--- config.mk ---
export PLATFORM = ihp-sg13g2
export DESIGN_NAME = mem_port_arbiter
export DESIGN_NICKNAME = d
export VERILOG_FILES = /design/src/rtl/cpu_pkg.sv /design/src/rtl/mem_wait_timer.sv /design/src/rtl/mem_port_arbiter.sv
export SDC_FILE = /design/constraint.sdc
export NUM_CORES = 1
export LEC_CHECK = 0
export ABC_AREA = 1
export BUFFER_PORTS_ARGS = -buffer_cell sg13g2_buf_2
export CAP_MARGIN = 20
export CORE_MARGIN = 22
export CORE_UTILIZATION = 51
export CTS_BUF_LIST = sg13g2_buf_8
export DETAILED_ROUTE_END_ITERATION = 10
export PLACE_DENSITY = 0.9
export RECOVER_POWER = 100
export SYNTH_ARGS = -nofsm -noshare
export SYNTH_HDL_FRONTEND = slang
export SYNTH_SLANG_ARGS = --single-unit
--- constraint.sdc ---
create_clock -name clk_i -period 4.6 [get_ports clk_i]
set_input_delay 0.69 -clock clk_i [delete_from_list [all_inputs] [get_ports clk_i]]
set_output_delay 0.69 -clock clk_i [all_outputs]
set_load 0.02 [all_outputs]
--- src/rtl/cpu_pkg.sv ---
// Shared CPU types and constants.
// Used by the unified memory port arbiter.
package cpu_pkg;

  typedef enum logic [1:0] {
    IDLE,
    DATA,
    FETCH
  } arb_state_t;

  localparam logic [31:0] ARB_ERR_DATA = 32'hDEADBEEF;
  localparam int MEM_MAX_WAIT = 15;

endpackage

--- src/rtl/mem_wait_timer.sv ---
// 8-bit wait counter for outstanding memory requests.
// expired_o flags the last permitted cycle without an ack.
module mem_wait_timer #(
  parameter int LIMIT = 15
) (
  input  logic clk_i,
  input  logic rst_i,
  input  logic clr_i,
  input  logic en_i,
  output logic expired_o
);

  localparam logic [7:0] LAST = 8'(LIMIT - 1);

  logic [7:0] cnt;

  always_ff @(posedge clk_i or posedge rst_i) begin
    if (rst_i) begin
      cnt <= '0;
    end else if (clr_i) begin
      cnt <= '0;
    end else if (en_i) begin
      cnt <= cnt + 8'd1;
    end
  end

  assign expired_o = en_i & (cnt == LAST);

endmodule

--- src/rtl/mem_port_arbiter.sv ---
// Shares one memory port between IF and MEM stages.
// Data access goes first, then fetch; stall until both finish.
module mem_port_arbiter
  import cpu_pkg::*;
#(
  parameter int ADDR_W   = 32,
  parameter int DATA_W   = 32,
  parameter int MAX_WAIT = MEM_MAX_WAIT
) (
  input  logic              clk_i,
  input  logic              rst_i,
  input  logic              if_req_i,
  input  logic [ADDR_W-1:0] if_addr_i,
  output logic [DATA_W-1:0] if_rdata_o,
  input  logic              dm_read_i,
  input  logic              dm_write_i,
  input  logic [ADDR_W-1:0] dm_addr_i,
  input  logic [DATA_W-1:0] dm_wdata_i,
  output logic [DATA_W-1:0] dm_rdata_o,
  output logic              stall_o,
  output logic              mem_req_o,
  output logic              mem_we_o,
  output logic [ADDR_W-1:0] mem_addr_o,
  output logic [DATA_W-1:0] mem_wdata_o,
  input  logic [DATA_W-1:0] mem_rdata_i,
  input  logic              mem_ack_i,
  output logic              err_o
);

  localparam logic [DATA_W-1:0] ERR_WORD = DATA_W'(ARB_ERR_DATA);

  arb_state_t state;
  logic dm_done;
  logic if_done;
  logic dm_need;
  logic if_need;
  logic busy;
  logic timeout;
  logic finish;

  assign dm_need = (dm_read_i | dm_write_i) & ~dm_done;
  assign if_need = if_req_i & ~if_done;
  assign stall_o = dm_need | if_need;
  assign busy    = (state != IDLE);
  assign finish  = busy & (mem_ack_i | timeout);

  // Cleared while idle and on completion so each state entry starts at 0.
  mem_wait_timer #(
    .LIMIT(MAX_WAIT)
  ) u_timer (
    .clk_i    (clk_i),
    .rst_i    (rst_i),
    .clr_i    (~busy | finish),
    .en_i     (busy & ~mem_ack_i),
    .expired_o(timeout)
  );

  always_ff @(posedge clk_i or posedge rst_i) begin
    if (rst_i) begin
      state      <= IDLE;
      dm_done    <= 1'b0;
      if_done    <= 1'b0;
      if_rdata_o <= '0;
      dm_rdata_o <= '0;
      err_o      <= 1'b0;
    end else begin
      if (!stall_o) begin
        dm_done <= 1'b0;
        if_done <= 1'b0;
      end
      if (timeout) begin
        err_o <= 1'b1;
      end
      unique case (state)
        IDLE: begin
          if (mem_ack_i) begin
            err_o <= 1'b1;
          end
          if (dm_need) begin
            state <= DATA;
          end else if (if_need) begin
            state <= FETCH;
          end
        end
        DATA: begin
          if (dm_read_i & dm_write_i) begin
            err_o <= 1'b1;
          end
          if (finish) begin
            if (timeout) begin
              dm_rdata_o <= ERR_WORD;
            end else if (!dm_write_i) begin
              dm_rdata_o <= mem_rdata_i;
            end
            dm_done <= 1'b1;
            state   <= if_need ? FETCH : IDLE;
          end
        end
        FETCH: begin
          if (finish) begin
            if_rdata_o <= timeout ? ERR_WORD : mem_rdata_i;
            if_done    <= 1'b1;
            state      <= IDLE;
          end
        end
        default: state <= IDLE;
      endcase
    end
  end

  // Port fields decode from state; sources are frozen by the stall.
  always_comb begin
    mem_req_o   = 1'b0;
    mem_we_o    = 1'b0;
    mem_addr_o  = '0;
    mem_wdata_o = '0;
    unique case (state)
      DATA: begin
        mem_req_o   = 1'b1;
        mem_we_o    = dm_write_i;
        mem_addr_o  = dm_addr_i;
        mem_wdata_o = dm_wdata_i;
      end
      FETCH: begin
        mem_req_o  = 1'b1;
        mem_addr_o = if_addr_i;
      end
      default: ;
    endcase
  end

endmodule

==> results of run 1 <==
worst register-to-register path, stage by stage, from the launching register on:
cell	delay [ns]
dfrbpq_1	0.19
nor3_1	0.14
nand3_1	0.18
nand2_1	0.12
nand2_1	0.19
buf_1	0.17
buf_1	0.14
buf_1	0.16
buf_1	0.16
nor2_1	0.08
a21oi_1	0.04
flip-flops by register name, indices dropped and copies added, names as in the netlist:
name and cells:
state 2, dm_done 1, if_rdata_o 32, dm_rdata_o 32, if_done 1, err_o 1, u_timer.cnt 8
cell usage after synthesis, types with 14 or more instances:
cell type,number,area [um^2]
nor2_1,43,312
o21ai_1,37,336
a21oi_1,32,290
nand3_1,34,308
buf_1,14,102
nor2b_1,44,399
dfrbpq_1,77,3770
nand2_1,109,791
inv_1,79,430
nand2b_1,24,218
how the worst max path moves through the flow:
stage | slack, ns | end | cells after the start | from
2_1_floorplan | 2.36 | dm_done | 1 | rst_i
3_3_place_gp | 2.56 | if_rdata_o[11] | 11 | mem_ack_i
3_5_place_dp | 2.46 | if_rdata_o[10] | 11 | mem_ack_i
4_1_cts | 2.49 | mem_addr_o[2] | 8 | state[1]
5_1_grt | 2.33 | mem_addr_o[8] | 8 | state[1]
6_report | 2.48 | mem_addr_o[8] | 8 | state[1]
routing by layer:
metal	part of all wire, %	vias up	GRT usage [%]
Metal5	0.34	-	0.146
Metal4	5.6	4	0.749
Metal3	37	167	15.4
Metal2	57	2052	32.7
Metal1	-	2300	-
layout make-up:
type | instances | area, um^2 | share of cell area, %
multi-input combinational | 342 | 2840 | 28.4
sequential | 77 | 3770 | 37.7
timing repair buffer | 316 | 2530 | 25.3
inverter | 80 | 437 | 4.37
clock inverter | 3 | 16.3 | 0.163
clock buffer | 17 | 401 | 4.01
where the power goes:
group	internal [mW]	switching [mW]	total [mW]
Combinational	0.309	0.691	1.00
Sequential	1.27	0.0962	1.37
Clock	0.270	0.170	0.441
Total	1.85	0.957	2.81
cell families after synthesis:
group	count (synthesis)	synth area share (%)
xor+xnor	1	0.194
compound gates	71	8.76
simple gates	270	29.4
flops	77	50.4
buf+inv	112	11.3
per-stage QoR:
| step | instance area (um^2) | power, mW | hold slack, ns | utilization [%] |
|---|---|---|---|---|
| finish | 10000 | 2.81 | 0.284 | 70.5 |
| global route | 10000 | 2.95 | 0.291 | 70.5 |
| CTS | 10300 | 2.92 | 0.287 | 72.4 |
| detailed placement | 9850 | 2.47 | 0.278 | 69.5 |
| global placement | 9850 | 2.43 | 0.275 | 69.5 |
| floorplan | 7480 | 1.97 | 0.258 | - |
==> results.py, run 1 <==
metrics = {
    "drt": {
        "routed-wl-metal4_um": 1310,
        "wl_metal2_um": 13400,
        "wl_metal3_um": 8700,
        "drt_iter0_drc": 216,
        "drt-wirelength-per-cell_um": 28.2,
        "drc": 0,
        "drtAntennaViolNets": 0,
        "first_pass_iters": 4,
        "drt-total-wl_um": 23500,
        "dr_total_vias": 4523,
        "via_per_inst": 5.42,
    },
    "worst_setup_path": {
        "cp-start-kind": "flip-flop",
        "critPathTopFamily": "buffers and inverters",
        "path_cells": "inv_1 -> nor2_1 -> buf_1 -> buf_1 -> buf_1 -> nand2_1 -> o21ai_1 -> buf_1",
        "reg2reg_from": "u_timer.cnt[4]",
        "cp_slowest_stage_delay_ns": 0.21,
        "crit_path_frequent_cell": "buf_1",
        "critPathSlowestCell": "dfrbpq_1",
        "crit_fanout": 8,
        "worstPathRequired_ns": 3.91,
        "endpoint_kind": "output pin",
        "reg2reg_depth": 10,
        "crit_arrival_ns": 1.43,
        "path_buf_inv": 5,
        "r2r_slack_ns": 2.91,
        "path_class": "reg -> out",
        "worstReg2RegEnd": "if_rdata_o[10]",
    },
    "worst_hold_path": {
        "hold_class": "reg -> reg",
        "holdPathStages": 2,
        "hold_path.startpoint": "dm_rdata_o[18]",
        "hold_end": "dm_rdata_o[18]",
    },
    "global_route": {
        "grt_pass1_wl_um": 34100,
        "grt_max_degree": 17,
        "grt_pass1_vias": 4437,
        "antenna_found_initial": 0,
        "globalRouteOverflowTotal": 0,
        "grt.total_usage_pct": 11.7,
    },
    "layout": {
        "drive_gt1_share_pct": 18.4,
        "final_cell_mix": "buf_1 (184), buf_2 (132), nand2_1 (113), inv_1 (82), dfrbpq_1 (77)",
        "fillers": 764,
        "antenna_cells": 0,
        "nets": 968,
        "syn2layout_area_growth_pct": 33.7,
        "fin_cells": 835,
        "final_common_cell": "buf_1",
    },
    "place": {
        "place_congestion": 0.613,
        "dp_hpwl_um": 20500,
        "place_inst": 815,
        "portBuffers": 265,
        "pre_cts_ws_ns": 2.46,
    },
    "power_and_ir_drop": {
        "irDropWorstVdd_mv": 6.53,
        "power_density_nw_per_um2": 281,
        "power_leakage_nw": 313,
    },
    "clock_network": {
        "clock_path_buffers": 2,
        "cts_tree": "built",
        "postCtsSetupBuffers": 0,
        "numClockSinks": 77,
        "holdBufCountCts": 0,
        "cts-root-buf": "buf_8",
        "htreeDepth": 4,
        "clk_pin_slew_worst_paths_ns": 0.03,
        "clock_latency_ns": 0.22,
        "cts_made_buffers": 17,
        "post_cts_resize_count": 0,
    },
    "die": {
        "start_util_pct": 52.8,
        "die-area_um2": 27300,
        "die_w_um": 165,
        "core-area_um2": 14200,
        "taps": 0,
        "die_h_um": 165,
        "num_rows": 31,
        "io_pins": 266,
    },
    "synthesis": {
        "syn_avg_cell_area_um2": 14.1,
        "syn_nets": 665,
        "ys_seq_elements": 77,
        "yosys_warnings": 1,
        "synthCells": 531,
        "synth_area_um2": 7480,
        "synth_cell_types": 21,
        "seq_area_frac_synth_pct": 50.4,
        "synthFlopType": "dfrbpq_1",
    },
    "timing": {
        "hold_violations": 0,
        "setup_tns_ns": 0,
        "fmax_mhz": 472,
        "finalSetupViolCount": 0,
        "rsz0062_at_grt": "no",
        "min_period_ns": 2.12,
        "post-route-period-util_pct": 46.1,
        "fanout_violations": 1,
        "worstMarginPinSlew_ns": 0.469,
        "timing.slew.headroom_pct": 81.3,
        "maxSlewViolCount": 0,
        "clock_skew_ns": 0.00210,
        "finalWorstSetupSlack_ns": 2.48,
    },
    "flow_run": {
        "drv_cap": 0,
    },
    "run_status": {
        "status": "complete, but fails checks",
        "violations": "fanout limit",
    },
}
(Power assumes the default switching activity.)
==> inputs of run 2 (changes only) <==
CORE_UTILIZATION = 42   (was 51)
PLACE_DENSITY = 0.79   (was 0.9)
clock period = 1.73 ns   (was 4.6 ns; I/O delays follow)
==> results.py, run 2 (same netlist as run 1, synthesis figures left out) <==
metrics = {
    "timing": {
        "fanout_violations": 1,
        "clock_skew_ns": 0.00355,
        "rsz0062_at_grt": "no",
        "maxSlewViolCount": 0,
        "finalSetupViolCount": 0,
        "min_period_ns": 1.54,
        "hold_slack_ns": 0.252,
        "setup_tns_ns": 0,
        "finalWorstSetupSlack_ns": 0.186,
        "worstMarginPinSlew_ns": 0.336,
        "hold_violations": 0,
        "post-route-period-util_pct": 89.2,
        "timing.slew.headroom_pct": 86.6,
        "fmax_mhz": 648,
    },
    "global_route": {
        "globalRouteOverflowTotal": 0,
        "grt_max_degree": 17,
        "grt.total_usage_pct": 9.70,
        "grt_pass1_vias": 4323,
        "antenna_found_initial": 0,
        "grt_pass1_wl_um": 32800,
    },
    "die": {
        "die_w_um": 177,
        "io_pins": 266,
        "taps": 0,
        "num_rows": 35,
        "core-area_um2": 17600,
        "die-area_um2": 31500,
        "die_h_um": 177,
        "start_util_pct": 42.5,
    },
    "layout": {
        "top_regs": "dm_rdata_o (32), if_rdata_o (32), u_timer.cnt (8)",
        "ff_latch_area_um2": 3770,
        "fillers": 1114,
        "multi_input_area_um2": 2840,
        "final_cell_mix": "buf_1 (192), buf_2 (136), nand2_1 (112), inv_1 (82), dfrbpq_1 (77)",
        "utilization_pct": 57.5,
        "nets": 981,
        "drive_gt1_share_pct": 18.9,
        "antenna_cells": 0,
        "syn2layout_area_growth_pct": 35.2,
        "final_common_cell": "buf_1",
    },
    "run_status": {
        "violations": "fanout limit",
        "status": "complete, but fails checks",
    },
    "drt": {
        "via_per_inst": 5.18,
        "drt-wirelength-per-cell_um": 27.3,
        "wl_metal3_um": 8930,
        "drt_iter0_drc": 185,
        "routed-wl-metal4_um": 745,
        "dr_total_vias": 4395,
        "drtAntennaViolNets": 0,
        "drc": 0,
        "drt-total-wl_um": 23100,
        "wl_metal2_um": 13300,
        "first_pass_iters": 4,
    },
    "place": {
        "portBuffers": 265,
        "dp_hpwl_um": 20000,
        "place_congestion": 0.609,
        "pre_cts_ws_ns": 0.229,
    },
    "worst_setup_path": {
        "r2r_slack_ns": 0.28,
        "reg2reg_depth": 8,
        "endpoint_kind": "output pin",
        "worstPathRequired_ns": 1.47,
        "crit_arrival_ns": 1.28,
        "worstReg2RegEnd": "dm_rdata_o[9]",
        "reg2reg_from": "u_timer.cnt[2]",
        "path_class": "reg -> out",
        "cp-start-kind": "flip-flop",
        "crit_fanout": 8,
    },
    "clock_network": {
        "numClockSinks": 77,
        "clk_pin_slew_worst_paths_ns": 0.03,
        "clock_latency_ns": 0.22,
        "postCtsSetupBuffers": 0,
        "clock_path_buffers": 2,
        "holdBufCountCts": 0,
        "htreeDepth": 4,
        "post_cts_resize_count": 0,
        "cts_tree": "built",
        "cts-root-buf": "buf_8",
        "cts_made_buffers": 17,
    },
    "power_and_ir_drop": {
        "internal_power_mw": 4.95,
        "combPwrFrac_pct": 35.7,
        "swShare_pct": 33.7,
        "p_seq_share_pct": 48.5,
        "power.total_mw": 7.46,
        "power_density_nw_per_um2": 737,
        "p_sw_mw": 2.51,
        "irDropWorstVdd_mv": 7.92,
        "clkPwrFrac_pct": 15.8,
        "power_leakage_nw": 506,
    },
    "worst_hold_path": {
        "holdPathStages": 3,
        "hold_class": "in -> reg",
        "hold_end": "dm_done",
        "hold_path.startpoint": "if_req_i",
    },
    "flow_run": {
        "drv_cap": 0,
    },
}
==> run 2: stage by stage <==
stage	cells	instance area (um^2)
2_1_floorplan	531	7480
3_3_place_gp	828	9960
3_5_place_dp	828	9960
4_1_cts	848	10400
5_1_grt	848	10100
6_report	848	10100
==> run 2: layout make-up <==
cell class / count / share of cell area [%]
clock buffers: 17 / 3.96
clock inverters: 3 / 0.161
inverters: 80 / 4.32
multi-input cells: 342 / 28.1
flip-flops and latches: 77 / 37.3
repair buffers: 329 / 26.1
==> run 2: power by group through the flow <==
stage	Sequential, mW	Combinational (mW)	Clock, mW
after floorplan	3.98	1.25	0
after global placement	3.64	2.89	0
after detailed placement	3.65	2.94	0
after CTS	3.64	2.95	1.20
after global routing	3.68	2.91	1.25
final	3.62	2.66	1.18
==> run 2: worst max-delay path by stage <==
stage	slack, ns	cells after the start	startpoint	to
2_1_floorplan	0.59	1	rst_i	dm_done
3_3_place_gp	0.28	8	mem_ack_i	dm_rdata_o[26]
3_5_place_dp	0.23	8	mem_ack_i	dm_rdata_o[26]
4_1_cts	0.19	6	state[1]	mem_addr_o[24]
5_1_grt	0.03	9	u_timer.cnt[2]	if_rdata_o[28]
6_report	0.19	6	state[1]	mem_addr_o[28]
==> run 2: layer usage <==
layer | track usage, % | vias to the layer above | part of all wire [%]
Metal4 | 0.422 | 8 | 3.2
Metal5 | 0.146 | - | 0.39
Metal2 | 26.4 | 1977 | 58
Metal3 | 13.5 | 96 | 39
Metal1 | - | 2314 | -
==> run 2: worst max-delay path, stage by stage, from the launching register on <==
cell and delay (ns):
dfrbpq_1 0.20, inv_1 0.05, nor2_1 0.27, buf_1 0.24, nand2_1 0.08, o21ai_1 0.05, buf_1 0.18
==> inputs of run 3 (changes only) <==
RECOVER_POWER = 25   (was 100)
SLEW_MARGIN = 20   (was default)
TNS_END_PERCENT = 5   (was default)
==> results.py, run 3 (same netlist as run 1, synthesis figures left out) <==
metrics = {
    "layout": {
        "final_common_cell": "buf_2",
        "ff_latch_area_um2": 3770,
        "design_area_um2": 10400,
        "top_regs": "dm_rdata_o (32), if_rdata_o (32), u_timer.cnt (8)",
        "antenna_cells": 0,
        "final_cell_mix": "buf_2 (262), nand2_1 (109), inv_1 (82), dfrbpq_1 (77), buf_1 (66)",
        "multi_input_area_um2": 2860,
        "nets": 981,
        "fillers": 1036,
        "syn2layout_area_growth_pct": 38.5,
        "drive_gt1_share_pct": 34.3,
    },
    "run_status": {
        "status": "complete, but fails checks",
        "violations": "fanout limit",
    },
    "drt": {
        "drt-wirelength-per-cell_um": 27.3,
        "wl_metal2_um": 13500,
        "top_layer_used": "Metal5",
        "drtAntennaViolNets": 0,
        "first_pass_iters": 4,
        "via_per_inst": 5.14,
        "drc": 0,
        "wl_metal3_um": 8870,
        "drt_iter0_drc": 148,
        "dr_total_vias": 4359,
        "routed-wl-metal4_um": 707,
        "drt-total-wl_um": 23100,
    },
    "die": {
        "core-area_um2": 17600,
        "start_util_pct": 42.5,
        "num_rows": 35,
        "die_w_um": 177,
        "taps": 0,
        "die_h_um": 177,
        "die-area_um2": 31500,
        "io_pins": 266,
    },
    "worst_setup_path": {
        "endpoint_kind": "output pin",
        "path_buf_inv": 3,
        "critPathTopFamily": "buffers and inverters",
        "critPathSlowestCell": "nor2_1",
        "path_class": "reg -> out",
        "worstPathRequired_ns": 1.47,
        "cp-start-kind": "flip-flop",
        "crit_arrival_ns": 1.29,
        "path_cells": "inv_1 -> nor2_1 -> buf_1 -> nand2_1 -> o21ai_1 -> buf_2",
        "crit_fanout": 8,
        "cp_slowest_stage_delay_ns": 0.27,
    },
    "place": {
        "dp_hpwl_um": 20000,
        "portBuffers": 265,
        "place_congestion": 0.609,
        "pre_cts_ws_ns": 0.229,
        "placed_area_um2": 9960,
    },
    "timing": {
        "rsz0062_at_grt": "no",
        "min_period_ns": 1.55,
        "finalSetupViolCount": 0,
        "setup_tns_ns": 0,
        "hold_violations": 0,
        "worstMarginPinSlew_ns": 0.341,
        "timing.slew.headroom_pct": 86.4,
        "maxSlewViolCount": 0,
        "fmax_mhz": 646,
        "fanout_violations": 1,
        "post-route-period-util_pct": 89.5,
        "finalWorstSetupSlack_ns": 0.182,
        "clock_skew_ns": 0.00362,
    },
    "clock_network": {
        "clock_latency_ns": 0.23,
        "numClockSinks": 77,
        "clk_pin_slew_worst_paths_ns": 0.03,
        "cts_tree": "built",
        "holdBufCountCts": 0,
        "postCtsSetupBuffers": 0,
        "post_cts_resize_count": 0,
        "cts-root-buf": "buf_8",
        "clock_path_buffers": 2,
        "htreeDepth": 4,
        "cts_made_buffers": 17,
    },
    "power_and_ir_drop": {
        "swShare_pct": 32.9,
        "power_leakage_nw": 510,
        "clkPwrFrac_pct": 15.3,
        "internal_power_mw": 5.17,
        "irDropWorstVdd_mv": 10.0,
        "p_sw_mw": 2.53,
        "combPwrFrac_pct": 37.6,
        "p_seq_share_pct": 47.1,
        "power_density_nw_per_um2": 743,
    },
    "global_route": {
        "antenna_found_initial": 0,
        "grt_pass1_wl_um": 32800,
        "grt_max_degree": 17,
        "grt.total_usage_pct": 9.70,
        "globalRouteOverflowTotal": 0,
        "grt_pass1_vias": 4323,
    },
    "worst_hold_path": {
        "hold_class": "in -> reg",
    },
    "flow_run": {
        "drv_cap": 0,
    },
}
run 3: cell types whose count changed in the layout (fill, tap and decap cells not counted):
cell     delta
a21oi_1     -1
a21oi_2     +1
buf_1     -126
buf_2     +126
nand2_1     -3
nand2_2     +3
nor2_1      -1
nor2_2      +1
run 3: stage by stage:
| stage | std cells | hold slack (ns) | utilization, % | power [mW] |
|---|---|---|---|---|
| finish | 848 | 0.251 | 58.9 | 7.70 |
| global route | 848 | 0.249 | 58.9 | 8.08 |
| CTS | 848 | 0.237 | 59.0 | 7.78 |
| detailed placement | 828 | 0.277 | 56.6 | 6.59 |
| global placement | 828 | 0.275 | 56.6 | 6.53 |
| floorplan | 531 | 0.258 | - | 5.23 |
run 3: final timing paths:
path | slack, ns | end | from | cells after the start
min in group asynchronous | 0.57 | u_timer.cnt[4] | rst_i | 3
min | 0.25 | dm_done | if_req_i | 3
max in group asynchronous | 0.83 | if_rdata_o[3] | rst_i | 4
max reg2reg | 0.34 | dm_rdata_o[14] | u_timer.cnt[2] | 8
min reg2reg | 0.28 | u_timer.cnt[0] | u_timer.cnt[0] | 1
max | 0.18 | mem_addr_o[24] | state[1] | 6
run 3: worst min-delay path, cell delays in order:
cell	delay, ns
buf_2	0.06
nand2_1	0.06
o21ai_1	0.06
run 3: layout make-up:
cell class,count,area share [%]
clock buffers,17,3.87
clock inverters,3,0.158
inverters,80,4.22
multi-input cells,342,27.6
flip-flops and latches,77,36.4
repair buffers,329,27.7
run 3: power by group through the flow:
stage	Sequential, mW	Combinational, mW	Clock [mW]
6_report	3.63	2.89	1.18
3_3_place_gp	3.64	2.89	0
4_1_cts	3.64	2.95	1.20
2_1_floorplan	3.98	1.25	0
3_5_place_dp	3.65	2.94	0
5_1_grt	3.69	3.14	1.25
run 3: routing by layer:
| layer | vias up | GRT usage (%) |
|---|---|---|
| Metal1 | 2317 | - |
| Metal2 | 1948 | 26.4 |
| Metal3 | 86 | 13.5 |
| Metal4 | 8 | 0.422 |
| Metal5 | - | 0.146 |
